<file path="config.mk">
export PLATFORM = ihp-sg13g2
export DESIGN_NAME = dac_pattern_gen
export DESIGN_NICKNAME = d
export VERILOG_FILES = /design/src/rtl/dac_pattern_pkg.sv /design/src/rtl/dac_pattern_lane.sv /design/src/rtl/dac_pattern_gen.sv
export SDC_FILE = /design/constraint.sdc
export NUM_CORES = 1
export LEC_CHECK = 0
export BUFFER_PORTS_ARGS = -buffer_cell sg13g2_buf_2
export CORE_UTILIZATION = 60
export DETAILED_ROUTE_END_ITERATION = 16
export MAX_ROUTING_LAYER = Metal4
export PLACE_DENSITY_LB_ADDON = 0.1
export SYNTH_ARGS = -nofsm -noshare
export SYNTH_HDL_FRONTEND = slang
export SYNTH_HIERARCHICAL = 1
export SYNTH_SLANG_ARGS = --single-unit
</file>
<file path="constraint.sdc">
create_clock -name clk -period 4.55 [get_ports clk]
set_input_delay 1.1375 -clock clk [delete_from_list [all_inputs] [get_ports clk]]
set_output_delay 1.1375 -clock clk [all_outputs]
set_load 0.01 [all_outputs]
</file>
<file path="src/rtl/dac_pattern_pkg.sv">
// -----------------------------------------------------------------------------
// dac_pattern_pkg
// Shared types and helpers for the DAC test-pattern generator.
//   mode_e       : runtime pattern selector (RAMP, CONST, TOGGLE, PRBS/reserved)
//   state_e      : run-control states (IDLE, RUN, STOP)
//   PRBS15_*     : polynomial tap mask and width for x^15 + x^14 + 1
//   prbs15_next  : one LFSR step (Fibonacci form, shifts towards the MSB)
// Build option: DAC_PATTERN_PRBS_EN enables the PRBS15 pattern on mode 3; the
// helpers here are harmless when it is left undefined.
// -----------------------------------------------------------------------------
package dac_pattern_pkg;

   typedef enum logic [1:0] {
      MODE_RAMP   = 2'd0,
      MODE_CONST  = 2'd1,
      MODE_TOGGLE = 2'd2,
      MODE_PRBS   = 2'd3
   } mode_e;

   typedef enum logic [1:0] {
      ST_IDLE = 2'd0,
      ST_RUN  = 2'd1,
      ST_STOP = 2'd2
   } state_e;

   localparam int          PRBS15_W    = 15;
   // Feedback taps for x^15 + x^14 + 1: register stages 15 and 14 -> bits 14 and 13.
   localparam logic [14:0] PRBS15_TAPS = 15'h6000;

   function automatic logic [14:0] prbs15_next(input logic [14:0] s);
      return {s[13:0], ^(s & PRBS15_TAPS)};
   endfunction

endpackage

</file>
<file path="src/rtl/dac_pattern_lane.sv">
// -----------------------------------------------------------------------------
// dac_pattern_lane
// One DAC channel: ramp accumulator, optional PRBS15 LFSR and the registered
// DDR sample pair selected by the captured mode.
// Ports:
//   clk, rst_n   : clock, asynchronous active-low reset
//   from_idle    : generator is idle this cycle; seeds are used as current state
//   beat_en      : a sample pair is produced on this edge
//   mode         : captured pattern mode
//   step         : captured ramp increment
//   const_val    : captured constant for CONST/TOGGLE
//   d1, d2       : registered rising/falling-slot samples (0 when no beat)
// Build option: DAC_PATTERN_PRBS_EN adds the per-lane PRBS15 LFSR (seed
// CH_IDX+1); without it mode 3 outputs zero and no LFSR exists.
// -----------------------------------------------------------------------------
module dac_pattern_lane
   import dac_pattern_pkg::*;
#(
   parameter int              DW        = 16,
   parameter int              CH_IDX    = 0,
   parameter logic [DW-1:0]   CH_OFFSET = 16'h4000
) (
   input  logic          clk,
   input  logic          rst_n,
   input  logic          from_idle,
   input  logic          beat_en,
   input  mode_e         mode,
   input  logic [DW-1:0] step,
   input  logic [DW-1:0] const_val,
   output logic [DW-1:0] d1,
   output logic [DW-1:0] d2
);

   localparam logic [DW-1:0] RAMP_SEED = DW'(CH_IDX * CH_OFFSET);

   logic [DW-1:0] acc_q, acc_d, acc_cur, ramp_d2;
   logic [DW-1:0] d1_q, d1_d, d2_q, d2_d;
   logic [DW-1:0] prbs_d1, prbs_d2;

   // While idle the accumulator is forced to its seed, so a start always
   // begins from CH_IDX*CH_OFFSET regardless of what was held before.
   always_comb begin
      acc_cur = from_idle ? RAMP_SEED : acc_q;
      ramp_d2 = acc_cur + step;
   end

`ifdef DAC_PATTERN_PRBS_EN
   localparam logic [14:0] LFSR_SEED = 15'(CH_IDX + 1);

   logic [14:0] lfsr_q, lfsr_d, lfsr_cur, lfsr_mid;

   // Zero-extend or truncate the 15-bit LFSR state to the sample width.
   function automatic logic [DW-1:0] to_sample(input logic [14:0] s);
      logic [DW+14:0] wide;
      wide = {{DW{1'b0}}, s};
      return wide[DW-1:0];
   endfunction

   always_comb begin
      lfsr_cur = from_idle ? LFSR_SEED : lfsr_q;
      lfsr_mid = prbs15_next(lfsr_cur);
      prbs_d1  = to_sample(lfsr_cur);
      prbs_d2  = to_sample(lfsr_mid);
      lfsr_d   = lfsr_cur;
      // Two samples per cycle, so the LFSR advances twice per beat.
      if (beat_en && mode == MODE_PRBS) begin
         lfsr_d = prbs15_next(lfsr_mid);
      end
   end

   always_ff @(posedge clk or negedge rst_n) begin
      if (!rst_n) begin
         lfsr_q <= LFSR_SEED;
      end else begin
         lfsr_q <= lfsr_d;
      end
   end
`else
   // Mode 3 is reserved: samples are zero.
   assign prbs_d1 = '0;
   assign prbs_d2 = '0;
`endif

   // NOTE: every output of a combinational block gets a default first, so no
   // path leaves it unassigned and no latch is inferred.
   always_comb begin
      acc_d = acc_cur;
      d1_d  = '0;
      d2_d  = '0;
      if (beat_en) begin
         case (mode)
            MODE_RAMP: begin
               d1_d  = acc_cur;
               d2_d  = ramp_d2;
               acc_d = ramp_d2 + step;
            end
            MODE_CONST: begin
               d1_d = const_val;
               d2_d = const_val;
            end
            MODE_TOGGLE: begin
               d1_d = const_val;
               d2_d = ~const_val;
            end
            default: begin
               d1_d = prbs_d1;
               d2_d = prbs_d2;
            end
         endcase
      end
   end

   // NOTE: state is updated with non-blocking assignments so every flop
   // samples the pre-edge values, independent of statement order.
   always_ff @(posedge clk or negedge rst_n) begin
      if (!rst_n) begin
         acc_q <= RAMP_SEED;
         d1_q  <= '0;
         d2_q  <= '0;
      end else begin
         acc_q <= acc_d;
         d1_q  <= d1_d;
         d2_q  <= d2_d;
      end
   end

   assign d1 = d1_q;
   assign d2 = d2_q;

endmodule

</file>
<file path="src/rtl/dac_pattern_gen.sv">
// -----------------------------------------------------------------------------
// dac_pattern_gen
// Multi-channel DAC test-pattern generator producing DDR sample pairs and a
// frame strobe. Holds the run-control FSM, the frame counter and the per-frame
// configuration capture; one dac_pattern_lane per channel builds the samples.
// Ports:
//   clk, rst_n          : DAC reference clock, asynchronous active-low reset
//   enable              : level-sensitive run request
//   mode                : 0 RAMP, 1 CONST, 2 TOGGLE, 3 PRBS15 or reserved
//   step                : ramp increment per sample
//   const_val           : value for CONST/TOGGLE
//   busy                : high while a frame is being streamed (RUN or STOP)
//   frame_d1, frame_d2  : frame strobe for the rising/falling DDR slot
//   data_d1, data_d2    : channel k in bits [k*DW +: DW]
// Build option: DAC_PATTERN_PRBS_EN turns mode 3 into PRBS15; otherwise mode 3
// is reserved and outputs zero data with a normal frame strobe.
// -----------------------------------------------------------------------------
module dac_pattern_gen
   import dac_pattern_pkg::*;
#(
   parameter int            CHANNELS     = 2,
   parameter int            DW           = 16,
   parameter int            FRAME_CYCLES = 2,
   parameter logic [DW-1:0] CH_OFFSET    = 16'h4000
) (
   input  logic                   clk,
   input  logic                   rst_n,
   input  logic                   enable,
   input  logic [1:0]             mode,
   input  logic [DW-1:0]          step,
   input  logic [DW-1:0]          const_val,
   output logic                   busy,
   output logic                   frame_d1,
   output logic                   frame_d2,
   output logic [CHANNELS*DW-1:0] data_d1,
   output logic [CHANNELS*DW-1:0] data_d2
);

   localparam int             FCW     = (FRAME_CYCLES > 1) ? $clog2(FRAME_CYCLES) : 1;
   localparam logic [FCW-1:0] LAST_FC = FCW'(FRAME_CYCLES - 1);

   state_e         state_q, state_d;
   logic [FCW-1:0] fcnt_q, fcnt_d;
   logic           busy_q, busy_d;
   logic           frame_q, frame_d;
   mode_e          mode_q, mode_d;
   logic [DW-1:0]  step_q, step_d;
   logic [DW-1:0]  cval_q, cval_d;

   logic           beat_en, from_idle, last_fc, cfg_load;

   // fcnt_q is the frame cycle of the beat currently on the outputs; fcnt_d is
   // the frame cycle of the beat produced on this edge.
   always_comb begin
      state_d   = state_q;
      fcnt_d    = fcnt_q;
      beat_en   = 1'b0;
      from_idle = (state_q == ST_IDLE);
      last_fc   = (fcnt_q == LAST_FC);
      case (state_q)
         ST_IDLE: begin
            if (enable) begin
               state_d = ST_RUN;
               fcnt_d  = '0;
               beat_en = 1'b1;
            end
         end
         ST_RUN, ST_STOP: begin
            if (!enable && last_fc) begin
               // Frame complete with no run request: stop cleanly.
               state_d = ST_IDLE;
               fcnt_d  = '0;
            end else begin
               // RUN and STOP stream identically; STOP only records that
               // the stream ends at the frame boundary unless re-enabled.
               state_d = enable ? ST_RUN : ST_STOP;
               fcnt_d  = last_fc ? '0 : fcnt_q + 1'b1;
               beat_en = 1'b1;
            end
         end
         default: state_d = ST_IDLE;
      endcase
   end

   // Configuration is sampled only with the beat that opens a frame.
   always_comb begin
      cfg_load = beat_en && (fcnt_d == '0);
      mode_d   = cfg_load ? mode_e'(mode) : mode_q;
      step_d   = cfg_load ? step          : step_q;
      cval_d   = cfg_load ? const_val     : cval_q;
      busy_d   = (state_d != ST_IDLE);
      frame_d  = cfg_load;
   end

   always_ff @(posedge clk or negedge rst_n) begin
      if (!rst_n) begin
         state_q <= ST_IDLE;
         fcnt_q  <= '0;
         busy_q  <= 1'b0;
         frame_q <= 1'b0;
         mode_q  <= MODE_RAMP;
         step_q  <= '0;
         cval_q  <= '0;
      end else begin
         state_q <= state_d;
         fcnt_q  <= fcnt_d;
         busy_q  <= busy_d;
         frame_q <= frame_d;
         mode_q  <= mode_d;
         step_q  <= step_d;
         cval_q  <= cval_d;
      end
   end

   assign busy     = busy_q;
   assign frame_d1 = frame_q;
   assign frame_d2 = frame_q;

   // Lanes see the configuration that applies to the beat being produced:
   // the live inputs on a frame-opening edge, the captured copy otherwise.
   for (genvar k = 0; k < CHANNELS; k++) begin : g_lane
      dac_pattern_lane #(
         .DW        (DW),
         .CH_IDX    (k),
         .CH_OFFSET (CH_OFFSET)
      ) u_lane (
         .clk       (clk),
         .rst_n     (rst_n),
         .from_idle (from_idle),
         .beat_en   (beat_en),
         .mode      (mode_d),
         .step      (step_d),
         .const_val (cval_d),
         .d1        (data_d1[k*DW +: DW]),
         .d2        (data_d2[k*DW +: DW])
      );
   end

endmodule

</file>
# Word level (Yosys, flattened, before mapping)
# Index checks and enable logic that the tools add are counted.
dict set report classes {
  addsub 5
  n_eq_ne 4
  n_mux 28
  bitwise 2
  reduce_logical 8
}
# op n
set op_table {}
lappend op_table {{$mux W16} 12}
lappend op_table {{$pmux W16 S3} 2}
lappend op_table {{$add A16 B16 Y16} 4}
lappend op_table {{$pmux W16 S2} 2}
lappend op_table {{$not A16 Y16} 1}
lappend op_table {{$mux W2} 4}
lappend op_table {{$mux W1} 5}
lappend op_table {{$eq A2 B1 Y1 const B} 2}
lappend op_table {{$eq A2 B2 Y1 const B} 2}
lappend op_table {{$logic_not A2 Y1} 2}
lappend op_table {{$pmux W1 S2} 2}
lappend op_table {{$pmux W2 S2} 1}
lappend op_table {{$reduce_or A2 Y1} 2}
lappend op_table {{$logic_and A1 B1 Y1} 2}
lappend op_table {{$reduce_bool A2 Y1} 1}
lappend op_table {{$add A1 B1 Y1 const B} 1}
lappend op_table {{$logic_not A1 Y1} 1}
lappend op_table {{$not A1 Y1} 1}
dict set report word_totals {
  reg_bits 135
  inputBits 37
  output_inout_bits 67
  word_cells 60
}

# Depth between registers and ports, before layout
# Gate-level depths: netlist (run 1).
dict set report depth {
  depth_word 11
  mapped_depth 25
}

# Cells and area by module
# Netlist (run 1), hierarchy kept.
# module instances cells_per_inst area_each_um2 seq_area_each_um2
set modules_own_cells {}
lappend modules_own_cells {{dac_pattern_lane at g_lane[0].u_lane} 1 582 7695.9 2351.5}
lappend modules_own_cells {{dac_pattern_lane at g_lane[1].u_lane} 1 565 7530.6 2351.5}
lappend modules_own_cells {dac_pattern_gen 1 95 2863.0 1910.6}

# Least setup slack after synthesis (run 1)
# No wires, ideal clock.
dict set report synth_timing {
  kind {input-to-reg}
  startpoint {input port enable}
  endpoint {register g_lane[0].u_lane.acc_q[14]}
  setup_time_ps 126
  arrival_time_ps 3762
  slack_ps 662
  stages 22
  cell_sequence {nor2b_1 a22oi_1 buf_8 buf_16 mux2_1 buf_16 xor2_1 nand4_1 or3_1 buf_8 a21o_1 buf_4 a22oi_1 or2_2 nor2_2 or3_1 a221oi_1 or3_1 buf_8 and3_1 nor3_2 xnor2_1}
}
dict set report synth_between {
  elab_chain_cells 11
  elab_cells_between_ends 17
  classes_between {add/sub (2); mux (10); bitwise (1); reduce/logical (4)}
}
# item line_no
set synth_lines {}
lappend synth_lines {{from (decl)} dac_pattern_gen.sv:28} ;# input logic enable,
lappend synth_lines {{$logic_not A1 Y1} dac_pattern_gen.sv:69} ;# if (!enable && last_fc) begin
lappend synth_lines {{$logic_and A1 B1 Y1} dac_pattern_gen.sv:69}
lappend synth_lines {{$mux W1} dac_pattern_gen.sv:69}
lappend synth_lines {{$pmux W1 S2} dac_pattern_gen.sv:60} ;# case (state_q)
lappend synth_lines {{$not A1 Y1} dac_pattern_gen.sv:87} ;# cfg_load = beat_en && (fcnt_d == '0);
lappend synth_lines {{$logic_and A1 B1 Y1 *} dac_pattern_gen.sv:87}
lappend synth_lines {{$mux W16 *} dac_pattern_gen.sv:89} ;# step_d = cfg_load ? step : step_q;
lappend synth_lines {{named net step_d[6]} dac_pattern_gen.sv:47} ;# logic [DW-1:0] step_q, step_d;
lappend synth_lines {{$add A16 B16 Y16} dac_pattern_lane.sv:44} ;# ramp_d2 = acc_cur + step;
lappend synth_lines {{$add A16 B16 Y16 *} dac_pattern_lane.sv:95} ;# acc_d = ramp_d2 + step;
lappend synth_lines {{$mux W16 *} dac_pattern_lane.sv:91} ;# case (mode)
lappend synth_lines {{$mux W16 *} dac_pattern_lane.sv:90} ;# if (beat_en) begin
lappend synth_lines {{named net g_lane[0].u_lane.acc_d[14]} dac_pattern_lane.sv:36} ;# logic [DW-1:0] acc_q, acc_d, acc_cur, ramp_d2;
lappend synth_lines {{to (signal assigned)} dac_pattern_lane.sv:117} ;# acc_q <= RAMP_SEED;
lappend synth_lines {{to (signal assigned)} dac_pattern_lane.sv:121} ;# acc_q <= acc_d;
lappend synth_lines {{to (decl)} dac_pattern_lane.sv:36}
# Mark *: on every way through the listed nets, which the timed path passes. The rest lies on a longest branch.

# Worst setup path after layout (run 1)
dict set report layout_timing {
  startpoint {input port enable}
  endpoint {register g_lane[0].u_lane.acc_q[15]}
}
# The elaborated chain is that of the path after synthesis.

==> flow_summary_export.csv, run 1 <==
group,metric,value,unit
logic_synthesis,ys_ff_latch,135,
floorplan,taps,0,
logic_synthesis,syn_area,18100,um^2
clocking,cts_buffer_depth,3,
worst_setup_path,end_kind,"register",
placement,gp_congestion,0.640,
routing,wl_per_cell,27.8,um
clocking,cts_tree,"done",
logic_synthesis,synthTopCellsByCount,"135 x dfrbpq_1, 121 x o21ai_1, 98 x nor2_1",
power_and_ir_drop,ir_drop,0.00536,V
routing,drtAntennaViolNets,0,
logic_synthesis,seq_area_frac_synth,0.366,
timing,drv_fanout,1,
routing,drt_iter0_drc,716,
logic_synthesis,synth-compound-area-share,0.184,
clocking,cts_resized,0,
timing,fin_crit_sh,0.880,
logic_synthesis,yosysMostFrequentCell,"dfrbpq_1",
global_routing,grt_pass1_wl,62.1,mm
timing,fmax,0.250,GHz
global_routing,track_usage,0.168,
clocking,post-cts-setup-buffers,0,
clocking,root_buffer,"buf_8",
worst_setup_path,crit_arrival,4.24,ns
final_layout,drive_gt1_frac,0.128,
global_routing,grt_max_degree,17,
logic_synthesis,yosys-mux-area-fraction,0.0468,
logic_synthesis,synth_cell_types,43,
floorplan,rows,45,
final_layout,area_growth,12.0,%
global_routing,antenna_found_initial,0,
global_routing,grt_pass1_vias,9518,
timing,finalHoldViolCount,0,
logic_synthesis,syn_inst,1242,
floorplan,core_area,29500,um^2
global_routing,overflow,0,
hold_path,min_path_type,"reg -> reg",
clocking,cts_sinks,135,
floorplan,dieHeight,209,um
final_layout,n_antenna_cell,0,
clocking,path_clk_slew,0.03,ns
run_status,outcome,"finished with violations",
routing,wl_metal2,19.7,mm
logic_synthesis,synth_comb_area_leader,"simple AND/OR/NAND/NOR gates",
clocking,h-tree-depth,5,
worst_setup_path,crit_fanout,8,
logic_synthesis,synth.net_count,1279,
logic_synthesis,ys_top_cells_by_area,"dfrbpq_1 37%, xnor2_1 6.3%, o21ai_1 6.1%",
worst_setup_path,critical_path_class,"in -> reg",
timing,hold_ws,0.330,ns
timing,rsz0062_at_grt,"no",
floorplan,die_w,209,um
power_and_ir_drop,leakage,705,nW
logic_synthesis,yosys_warnings,5,
logic_synthesis,yosys.area_share.xor_xnor,0.0714,
timing,worst_pin_slew,0.487,ns
logic_synthesis,synth.avg_cell_area,14.6,um^2
timing,worst_clock_skew,0.0191,ns
timing,setup_tns,0,ns
worst_setup_path,startpoint_type,"input port",
final_layout,finalNetCount,1455,
power_and_ir_drop,finalPower,0.00669,W
final_layout,final_core_util,0.688,
logic_synthesis,synth_top_area_frac,0.366,
routing,detail_route.vias_per_cell,6.93,
routing,wirelength,39.6,mm
routing,dr_wl_metal3,17.0,mm
worst_setup_path,required,4.79,ns
placement,dp_hpwl,30.5,mm
clocking,clkLatencyLatePin,0.38,ns
floorplan,design.die.area,43500,um^2
logic_synthesis,yosys_most_used_dff,"dfrbpq_1",
clocking,cts_made_buffers,49,
logic_synthesis,yosysTopAreaCell,"dfrbpq_1",
routing,route.metal4.wl,2.94,mm
power_and_ir_drop,power_per_cell_area,330,nW/um^2
run_status,violations,"max-fanout violations",
routing,vias,9861,
placement,io_buffers,103,
floorplan,start_util,0.614,
timing,final_max_slew_viol_count,0,
clocking,hold_buffers,0,
timing,setup_viol,0,
flow_run,maxCapViolations,0,
timing,relSlewSlack,0.806,
logic_synthesis,synthSimpleGateAreaFrac,0.240,
timing,period_minus_slack,4.00,ns
routing,drc_errors,0,
routing,firstDrtPassIters,5,
floorplan,io-pin-count,104,
==> per-stage QoR <==
| stage | instances | cell area, um^2 | setup slack (ns) |
|---|---|---|---|
| 6_report | 1423 | 20300 | 0.548 |
| 4_1_cts | 1423 | 20300 | 0.600 |
| 3_3_place_gp | 1367 | 18700 | 0.294 |
| 3_5_place_dp | 1367 | 18700 | 0.221 |
| 2_1_floorplan | 1242 | 18100 | 0.662 |
| 5_1_grt | 1423 | 20300 | 0.305 |
==> placed cells by master (no fill, tap or decap), types with 2 or more instances in the layout <==
cell type  netlist  layout
xor2_1          11      11
nor2b_2          2       2
nand2_1         92      92
nor4_2           2       2
xnor2_1         78      78
and4_1           2       2
buf_2           17     106
and2_1          36      36
nand2b_1        22      22
a221oi_1        52      52
nor2_2           2       2
or2_1           16      16
dfrbpq_1       135     135
mux2_2           7       7
mux2_1          39      39
nor2_1          98      98
nor3_1          34      34
a21o_1          27      27
nor3_2           2       2
buf_1           67     132
inv_1           67      74
nand3_1         40      40
or4_1            7       7
o21ai_1        121     121
buf_8           11      33
a22oi_1         50      50
nor4_1          16      16
nand2_2          2       2
buf_16           4      16
nand4_1         21      21
a21oi_1         59      59
nor2b_1         33      33
or2_2            2       2
or3_1           10      10
a21oi_2          3       3
nand3b_1        14      14
and3_1          22      22
==> kinds of logic after synthesis <==
| logic type | Yosys count |
|---|---|
| DFF | 135 |
| buffers and inverters | 181 |
| AOI/OAI and AO/OA | 313 |
| xor gates and xnor gates | 89 |
| and+or+nand+nor | 478 |
| muxes | 46 |
==> area by class of cell <==
cell class | count | area (um^2)
sequential | 135 | 6610
fill | 1447 | 9210
clock inverter | 7 | 38.1
multi-input combinational | 926 | 9820
clock buffer | 49 | 1500
timing repair buffer | 238 | 1920
inverter | 68 | 372
==> registers in the layout (all words and copies together), names as in the netlist <==
signal,cells
g_lane.u_lane/acc_q,32
g_lane.u_lane/d1,32
g_lane.u_lane/d2,32
cval_q,16
step_q,16
mode_q,2
state_q,2
busy,1
fcnt_q,1
frame_d1,1
==> where the power goes <==
part	internal, W	total (W)	switching, W
Clock	0.00105	0.00149	0.000444
Combinational	0.00111	0.00281	0.00170
Sequential	0.00225	0.00239	0.000144
Total	0.00440	0.00669	0.00229
==> worst max-delay path: stages <==
cell	delay, ns
buf_2	0.07
nor2b_1	0.07
a22oi_1	0.11
buf_2	0.18
mux2_1	0.26
a21o_1	0.17
a221oi_1	0.33
o21ai_1	0.31
a22oi_1	0.20
nand3_1	0.17
and3_1	0.13
a21oi_2	0.13
a21oi_1	0.13
a221oi_1	0.31
or3_1	0.24
a21oi_1	0.09
o21ai_1	0.09
nand4_1	0.11
==> worst paths after layout <==
check | slack (ns) | endpoint | depth (start not counted) | start
worst max-delay path | 0.55 | g_lane[0].u_lane/acc_q[15]$_DFF_PN0_ | 18 | enable
worst min-delay path | 0.33 | state_q[1]$_DFF_PN0_ | 1 | fcnt_q$_DFF_PN0_
worst max register to register | 1.08 | g_lane[0].u_lane/acc_q[15]$_DFF_PN0_ | 17 | state_q[1]$_DFF_PN0_
worst min register to register | 0.33 | state_q[1]$_DFF_PN0_ | 1 | fcnt_q$_DFF_PN0_
max in group asynchronous | 2.72 | g_lane[1].u_lane/d1[5]$_DFF_PN0_ | 4 | rst_n
min in group asynchronous | 1.06 | g_lane[0].u_lane/acc_q[2]$_DFF_PN0_ | 1 | rst_n
==> metal layers <==
metal   up-vias  global-route usage  part of all wire
Metal1     4809                   -                 -
Metal2     4567               0.315              0.50
Metal3      485               0.182              0.43
Metal4        0             0.00419             0.074
Metal5        -                   -                 0
No activity file was read; power rests on OpenSTA's default activity.
==> inputs of run 2 (changes only) <==
- CORE_ASPECT_RATIO: default -> 0.75
==> flow_summary_export.csv, run 2 (same netlist as run 1, synthesis figures left out) <==
group,metric,value,unit
run_status,outcome,"finished with violations",
run_status,violations,"max-fanout violations",
routing,drtAntennaViolNets,0,
worst_setup_path,crit_arrival,4.34,ns
worst_setup_path,crit_fanout,8,
worst_setup_path,end_kind,"register",
timing,setup_tns,0,ns
clocking,h-tree-depth,5,
worst_setup_path,crit_start,"enable",
worst_setup_path,crit_buf_inv,3,
power_and_ir_drop,p_int,0.00442,W
routing,vias,9773,
timing,rsz0062_at_grt,"no",
final_layout,final_cell_mix,"140 x buf_1, 135 x dfrbpq_1, 121 x o21ai_1, 108 x buf_2, 98 x nor2_1",
timing,final_max_slew_viol_count,0,
floorplan,die_w,236,um
timing,drv_fanout,1,
power_and_ir_drop,seqPwrFrac,0.352,
worst_setup_path,worstReg2RegStart,"state_q[1]$_DFF_PN0_",
power_and_ir_drop,p_sw,0.00235,W
power_and_ir_drop,power_per_cell_area,332,nW/um^2
routing,wirelength,40.9,mm
global_routing,track_usage,0.172,
routing,drt_iter0_drc,726,
clocking,cts_made_buffers,49,
routing,route.metal4.wl,1.70,mm
worst_setup_path,required,4.79,ns
clocking,cts_resized,0,
final_layout,area_growth,12.5,%
routing,wl_metal2,18.4,mm
timing,fin_crit_sh,0.902,
worst_setup_path,slowest_delay,0.38,ns
placement,dp_hpwl,31.5,mm
power_and_ir_drop,clkPwrFrac,0.221,
floorplan,dieHeight,185,um
power_and_ir_drop,pwr-share-comb,0.426,
final_layout,drive_gt1_frac,0.129,
final_layout,design_area,20400,um^2
timing,setup_viol,0,
power_and_ir_drop,p_sw_frac,0.347,
global_routing,grt_max_degree,17,
placement,io_buffers,103,
timing,period_minus_slack,4.11,ns
timing,hold_ws,0.341,ns
placement,gp_congestion,0.694,
floorplan,start_util,0.613,
hold_path,min_path_type,"reg -> reg",
routing,wl_per_cell,28.5,um
worst_setup_path,startpoint_type,"input port",
floorplan,design.die.area,43700,um^2
timing,worst_clock_skew,0.0127,ns
clocking,cts_sinks,135,
floorplan,core_area,29500,um^2
final_layout,mostFrequentLayoutCell,"buf_1",
power_and_ir_drop,leakage,701,nW
worst_setup_path,cpMostUsedCell,"or3_1",
clocking,clkLatencyLatePin,0.37,ns
final_layout,n_fill_cell,1446,
routing,highest_layer,"Metal4",
worst_setup_path,critical_path_class,"in -> reg",
global_routing,grt_pass1_vias,9914,
routing,drc_errors,0,
timing,fmax,0.244,GHz
clocking,path_clk_slew,0.02,ns
final_layout,finalNetCount,1466,
power_and_ir_drop,finalPower,0.00677,W
global_routing,overflow,0,
floorplan,io-pin-count,104,
global_routing,antenna_found_initial,0,
clocking,root_buffer,"buf_8",
worst_setup_path,critPathSlowestCell,"a221oi_1",
worst_setup_path,cp_top_family,"simple AND/OR/NAND/NOR gates",
timing,finalHoldViolCount,0,
clocking,cts_tree,"done",
timing,relSlewSlack,0.815,
clocking,cts_buffer_depth,3,
global_routing,grt_pass1_wl,64.7,mm
clocking,hold_buffers,0,
final_layout,n_antenna_cell,0,
floorplan,rows,39,
timing,worst_pin_slew,0.464,ns
routing,firstDrtPassIters,7,
flow_run,maxCapViolations,0,
placement,place_area,18800,um^2
routing,dr_wl_metal3,20.8,mm
clocking,post-cts-setup-buffers,0,
routing,detail_route.vias_per_cell,6.82,
floorplan,taps,0,
power_and_ir_drop,ir_drop,0.00713,V
worst_setup_path,path_cells,"buf_2 > nor2b_1 > a22oi_1 > buf_2 > buf_1 > mux2_1 > xor2_1 > nand4_1 > or3_1 > a21o_1 > a22oi_1 > or2_2 > nor2_2 > or3_1 > a221oi_1 > or3_1 > a21oi_1 > o21ai_1 > nand4_1",
hold_path,min_from,"fcnt_q$_DFF_PN0_",
run 2: final timing paths:
path / to / slack (ns) / cells after the start
hold reg to reg: state_q[1]$_DFF_PN0_ / 0.34 / 1
min in group asynchronous: g_lane[0].u_lane/d2[6]$_DFF_PN0_ / 1.00 / 1
max in group asynchronous: g_lane[1].u_lane/d2[4]$_DFF_PN0_ / 2.45 / 5
hold / removal: state_q[1]$_DFF_PN0_ / 0.34 / 1
setup / recovery: g_lane[0].u_lane/acc_q[15]$_DFF_PN0_ / 0.44 / 19
setup reg to reg: g_lane[0].u_lane/acc_q[15]$_DFF_PN0_ / 0.97 / 18
run 2: worst register-to-register path, delay by kind of cell (launching register included):
| family | cells | stage delay (ns) |
|---|---|---|
| flops | 1 | 0.27 |
| mux | 1 | 0.25 |
| simple gates | 8 | 1.31 |
| buf+inv | 2 | 0.41 |
| xor+xnor | 1 | 0.14 |
| compound gates | 6 | 1.07 |
run 2: layer usage:
metal   vias up  GRT usage
Metal1     4822          -
Metal2     4632      0.274
Metal3      319      0.226
Metal4        0    0.00293
Metal5        -          -
run 2: area by class of cell:
type                       count  area, um^2  area share
multi-input combinational    926        9820       0.482
timing repair buffer         249        2010      0.0987
clock buffer                  49        1500      0.0739
clock inverter                 7        38.1     0.00187
sequential                   135        6610       0.325
inverter                      68         372      0.0183
run 2: per-stage QoR:
| stage | worst slack (ns) | utilization | instances |
|---|---|---|---|
| after global placement | 0.281 | 0.638 | 1378 |
| after CTS | 0.546 | 0.690 | 1434 |
| final | 0.444 | 0.690 | 1434 |
| after detailed placement | 0.153 | 0.638 | 1378 |
| after floorplan | 0.662 | - | 1242 |
| after global routing | 0.232 | 0.690 | 1434 |
run 2: power groups by stage:
stage,Combinational [W],Sequential (W),Clock [W]
after floorplan,0.00212,0.00239,0
after global placement,0.00278,0.00238,0
after detailed placement,0.00281,0.00239,0
after CTS,0.00283,0.00238,0.00151
after global routing,0.00316,0.00242,0.00156
final,0.00289,0.00238,0.00150
==> inputs of run 3 (changes only) <==
- RECOVER_POWER: default -> 100
- SYNTH_HIERARCHICAL: 1 -> default
==> flow_summary_export.csv, run 3 <==
group,metric,value,unit
final_layout,finalNetCount,1407,
timing,fmax,0.233,GHz
timing,setup_viol,0,
power_and_ir_drop,p_sw_frac,0.334,
floorplan,start_util,0.614,
routing,drt_iter0_drc,609,
logic_synthesis,synth_cell_types,39,
timing,period_minus_slack,4.29,ns
routing,wl_per_cell,28.3,um
global_routing,grt_max_degree,17,
timing,finalHoldViolCount,0,
routing,route.metal4.wl,1.92,mm
global_routing,overflow,0,
hold_path,min_path_type,"reg -> reg",
clocking,cts_resized,0,
routing,dr_wl_metal3,19.4,mm
worst_setup_path,crit_fanout,8,
logic_synthesis,yosys_warnings,1,
timing,rsz0062_at_grt,"no",
final_layout,area_growth,13.9,%
power_and_ir_drop,leakage,650,nW
global_routing,antenna_found_initial,0,
global_routing,grt_pass1_wl,62.3,mm
timing,worst_pin_slew,0.459,ns
routing,detail_route.vias_per_cell,6.83,
worst_setup_path,required,4.79,ns
worst_setup_path,r2r_slack,0.74,ns
logic_synthesis,synth.net_count,1229,
timing,setup_tns,0,ns
clocking,root_buffer,"buf_8",
logic_synthesis,yosys_most_used_dff,"dfrbpq_1",
power_and_ir_drop,seqPwrFrac,0.373,
timing,relSlewSlack,0.817,
worst_setup_path,end_kind,"register",
power_and_ir_drop,p_sw,0.00212,W
timing,worst_clock_skew,0.00654,ns
routing,vias,9388,
floorplan,die_w,231,um
flow_run,maxCapViolations,0,
logic_synthesis,yosysMostFrequentCell,"o21ai_1",
final_layout,final_cell_mix,"193 x buf_1, 139 x o21ai_1, 135 x dfrbpq_1, 126 x nand2_1",
floorplan,rows,38,
clocking,clkLatencyLatePin,0.37,ns
clocking,cts_buffer_depth,3,
run_status,violations,"max-fanout violations",
logic_synthesis,yosysTopAreaCell,"dfrbpq_1",
routing,wirelength,38.9,mm
placement,place_area,18200,um^2
power_and_ir_drop,power_per_cell_area,324,nW/um^2
run_status,outcome,"finished with violations",
power_and_ir_drop,finalPower,0.00636,W
final_layout,design_area,19600,um^2
timing,final_max_slew_viol_count,0,
placement,dp_hpwl,30.1,mm
timing,setup_ws,0.259,ns
logic_synthesis,syn_inst,1192,
placement,dp_slack,0.0242,ns
worst_setup_path,crit_start,"enable",
global_routing,track_usage,0.172,
floorplan,taps,0,
logic_synthesis,synth_top_area_frac,0.384,
logic_synthesis,ys_top_cells_by_area,"dfrbpq_1 38%, xnor2_1 8.0%, o21ai_1 7.3%",
worst_setup_path,r2r_cells,20,
worst_setup_path,worstReg2RegStart,"state_q[1]$_DFF_PN0_",
floorplan,io-pin-count,104,
power_and_ir_drop,ir_drop,0.00652,V
timing,drv_fanout,1,
worst_setup_path,crit_arrival,4.53,ns
routing,firstDrtPassIters,5,
logic_synthesis,synthTopCellsByCount,"139 x o21ai_1, 135 x dfrbpq_1, 126 x nand2_1",
power_and_ir_drop,clkPwrFrac,0.234,
floorplan,design.die.area,41900,um^2
routing,drtAntennaViolNets,0,
final_layout,fin_cells,1375,
clocking,cts_tree,"done",
routing,drc_errors,0,
final_layout,mostFrequentLayoutCell,"buf_1",
routing,wl_metal2,17.6,mm
power_and_ir_drop,pwr-share-comb,0.392,
placement,place_inst,1317,
clocking,path_clk_slew,0.03,ns
logic_synthesis,ys_ff_latch,135,
final_layout,n_antenna_cell,0,
logic_synthesis,seq_area_frac_synth,0.384,
placement,io_buffers,103,
worst_setup_path,critical_path_class,"in -> reg",
worst_setup_path,crit_end,"g_lane[0].u_lane.acc_q[15]$_DFF_PN0_",
floorplan,dieHeight,182,um
clocking,cts_sinks,135,
worst_setup_path,startpoint_type,"input port",
timing,fin_crit_sh,0.943,
power_and_ir_drop,p_int,0.00424,W
floorplan,core_area,28100,um^2
logic_synthesis,syn_area,17200,um^2
worst_setup_path,reg2reg_to,"g_lane[0].u_lane.acc_q[15]$_DFF_PN0_",
placement,gp_congestion,0.660,
global_routing,grt_pass1_vias,9490,
logic_synthesis,synth.avg_cell_area,14.5,um^2
clocking,h-tree-depth,5,
routing,highest_layer,"Metal4",
clocking,cts_made_buffers,49,
final_layout,drive_gt1_frac,0.0756,
==> run 3: how the worst min path moves through the flow <==
| stage | start | end | slack, ns | cells after the start |
|---|---|---|---|---|
| floorplan | g_lane[1].u_lane.acc_q[15]$_DFF_PN0_ | g_lane[1].u_lane.d1[15]$_DFF_PN0_ | 0.28 | 2 |
| global placement | g_lane[1].u_lane.acc_q[15]$_DFF_PN0_ | g_lane[1].u_lane.d1[15]$_DFF_PN0_ | 0.31 | 2 |
| detailed placement | g_lane[1].u_lane.acc_q[15]$_DFF_PN0_ | g_lane[1].u_lane.d1[15]$_DFF_PN0_ | 0.32 | 2 |
| CTS | g_lane[1].u_lane.acc_q[15]$_DFF_PN0_ | g_lane[1].u_lane.d1[15]$_DFF_PN0_ | 0.33 | 2 |
| global route | g_lane[1].u_lane.acc_q[15]$_DFF_PN0_ | g_lane[1].u_lane.d1[15]$_DFF_PN0_ | 0.36 | 2 |
| finish | g_lane[1].u_lane.acc_q[15]$_DFF_PN0_ | g_lane[1].u_lane.d1[15]$_DFF_PN0_ | 0.33 | 2 |
==> run 3: logic make-up (layout without fill, tap and decap cells) <==
| logic type | count (synthesis) | count (layout) | synth area share |
|---|---|---|---|
| AOI/OAI and AO/OA | 288 | 288 | 0.169 |
| DFF | 135 | 135 | 0.384 |
| buffers and inverters | 150 | 333 | 0.0692 |
| muxes | 48 | 48 | 0.0505 |
| xor gates and xnor gates | 100 | 100 | 0.0842 |
| and+or+nand+nor | 471 | 471 | 0.244 |
==> run 3: stage by stage <==
stage	utilization	hold slack, ns
finish	0.700	0.332
global route	0.700	0.356
CTS	0.704	0.328
detailed placement	0.649	0.318
global placement	0.649	0.309
floorplan	-	0.284
==> run 3: what timing repair did <==
item | CTS | global route
hold buffers | 0 | 0
setup endpoints to repair | 0 | 1
setup buffers | 0 | 2
==> run 3: worst max-delay path, stage by stage <==
cell,delay (ns)
buf_2,0.07
and2_1,0.10
a22oi_1,0.09
buf_2,0.17
inv_8,0.05
mux2_1,0.22
buf_1,0.17
a22oi_1,0.11
and2_1,0.14
a221oi_1,0.35
nor4_2,0.17
nor4_1,0.25
nor3_2,0.15
buf_8,0.12
xnor2_1,0.12
o21ai_1,0.15
o21ai_1,0.15
a21o_1,0.18
nand4_1,0.16
a21o_1,0.16
a221oi_1,0.17
xor2_1,0.13
==> run 3: metal layers <==
metal	vias up	GRT usage
Metal5	-	-
Metal3	339	0.219
Metal2	4452	0.280
Metal1	4597	-
Metal4	0	0.00450
==> run 3: final cells by class <==
cell class | count | area [um^2]
repair buffers | 233 | 1790
fillers | 1366 | 8430
inverters | 44 | 276
clock buffers | 49 | 1500
multi-input cells | 907 | 9410
clock inverters | 7 | 38.1
flip-flops and latches | 135 | 6610
==> run 3: power groups by stage <==
stage	Clock, W	Sequential [W]	Combinational [W]
after detailed placement	0	0.00239	0.00248
final	0.00149	0.00237	0.00249
after global routing	0.00156	0.00240	0.00274
after CTS	0.00150	0.00238	0.00251
after floorplan	0	0.00239	0.00177
after global placement	0	0.00238	0.00247
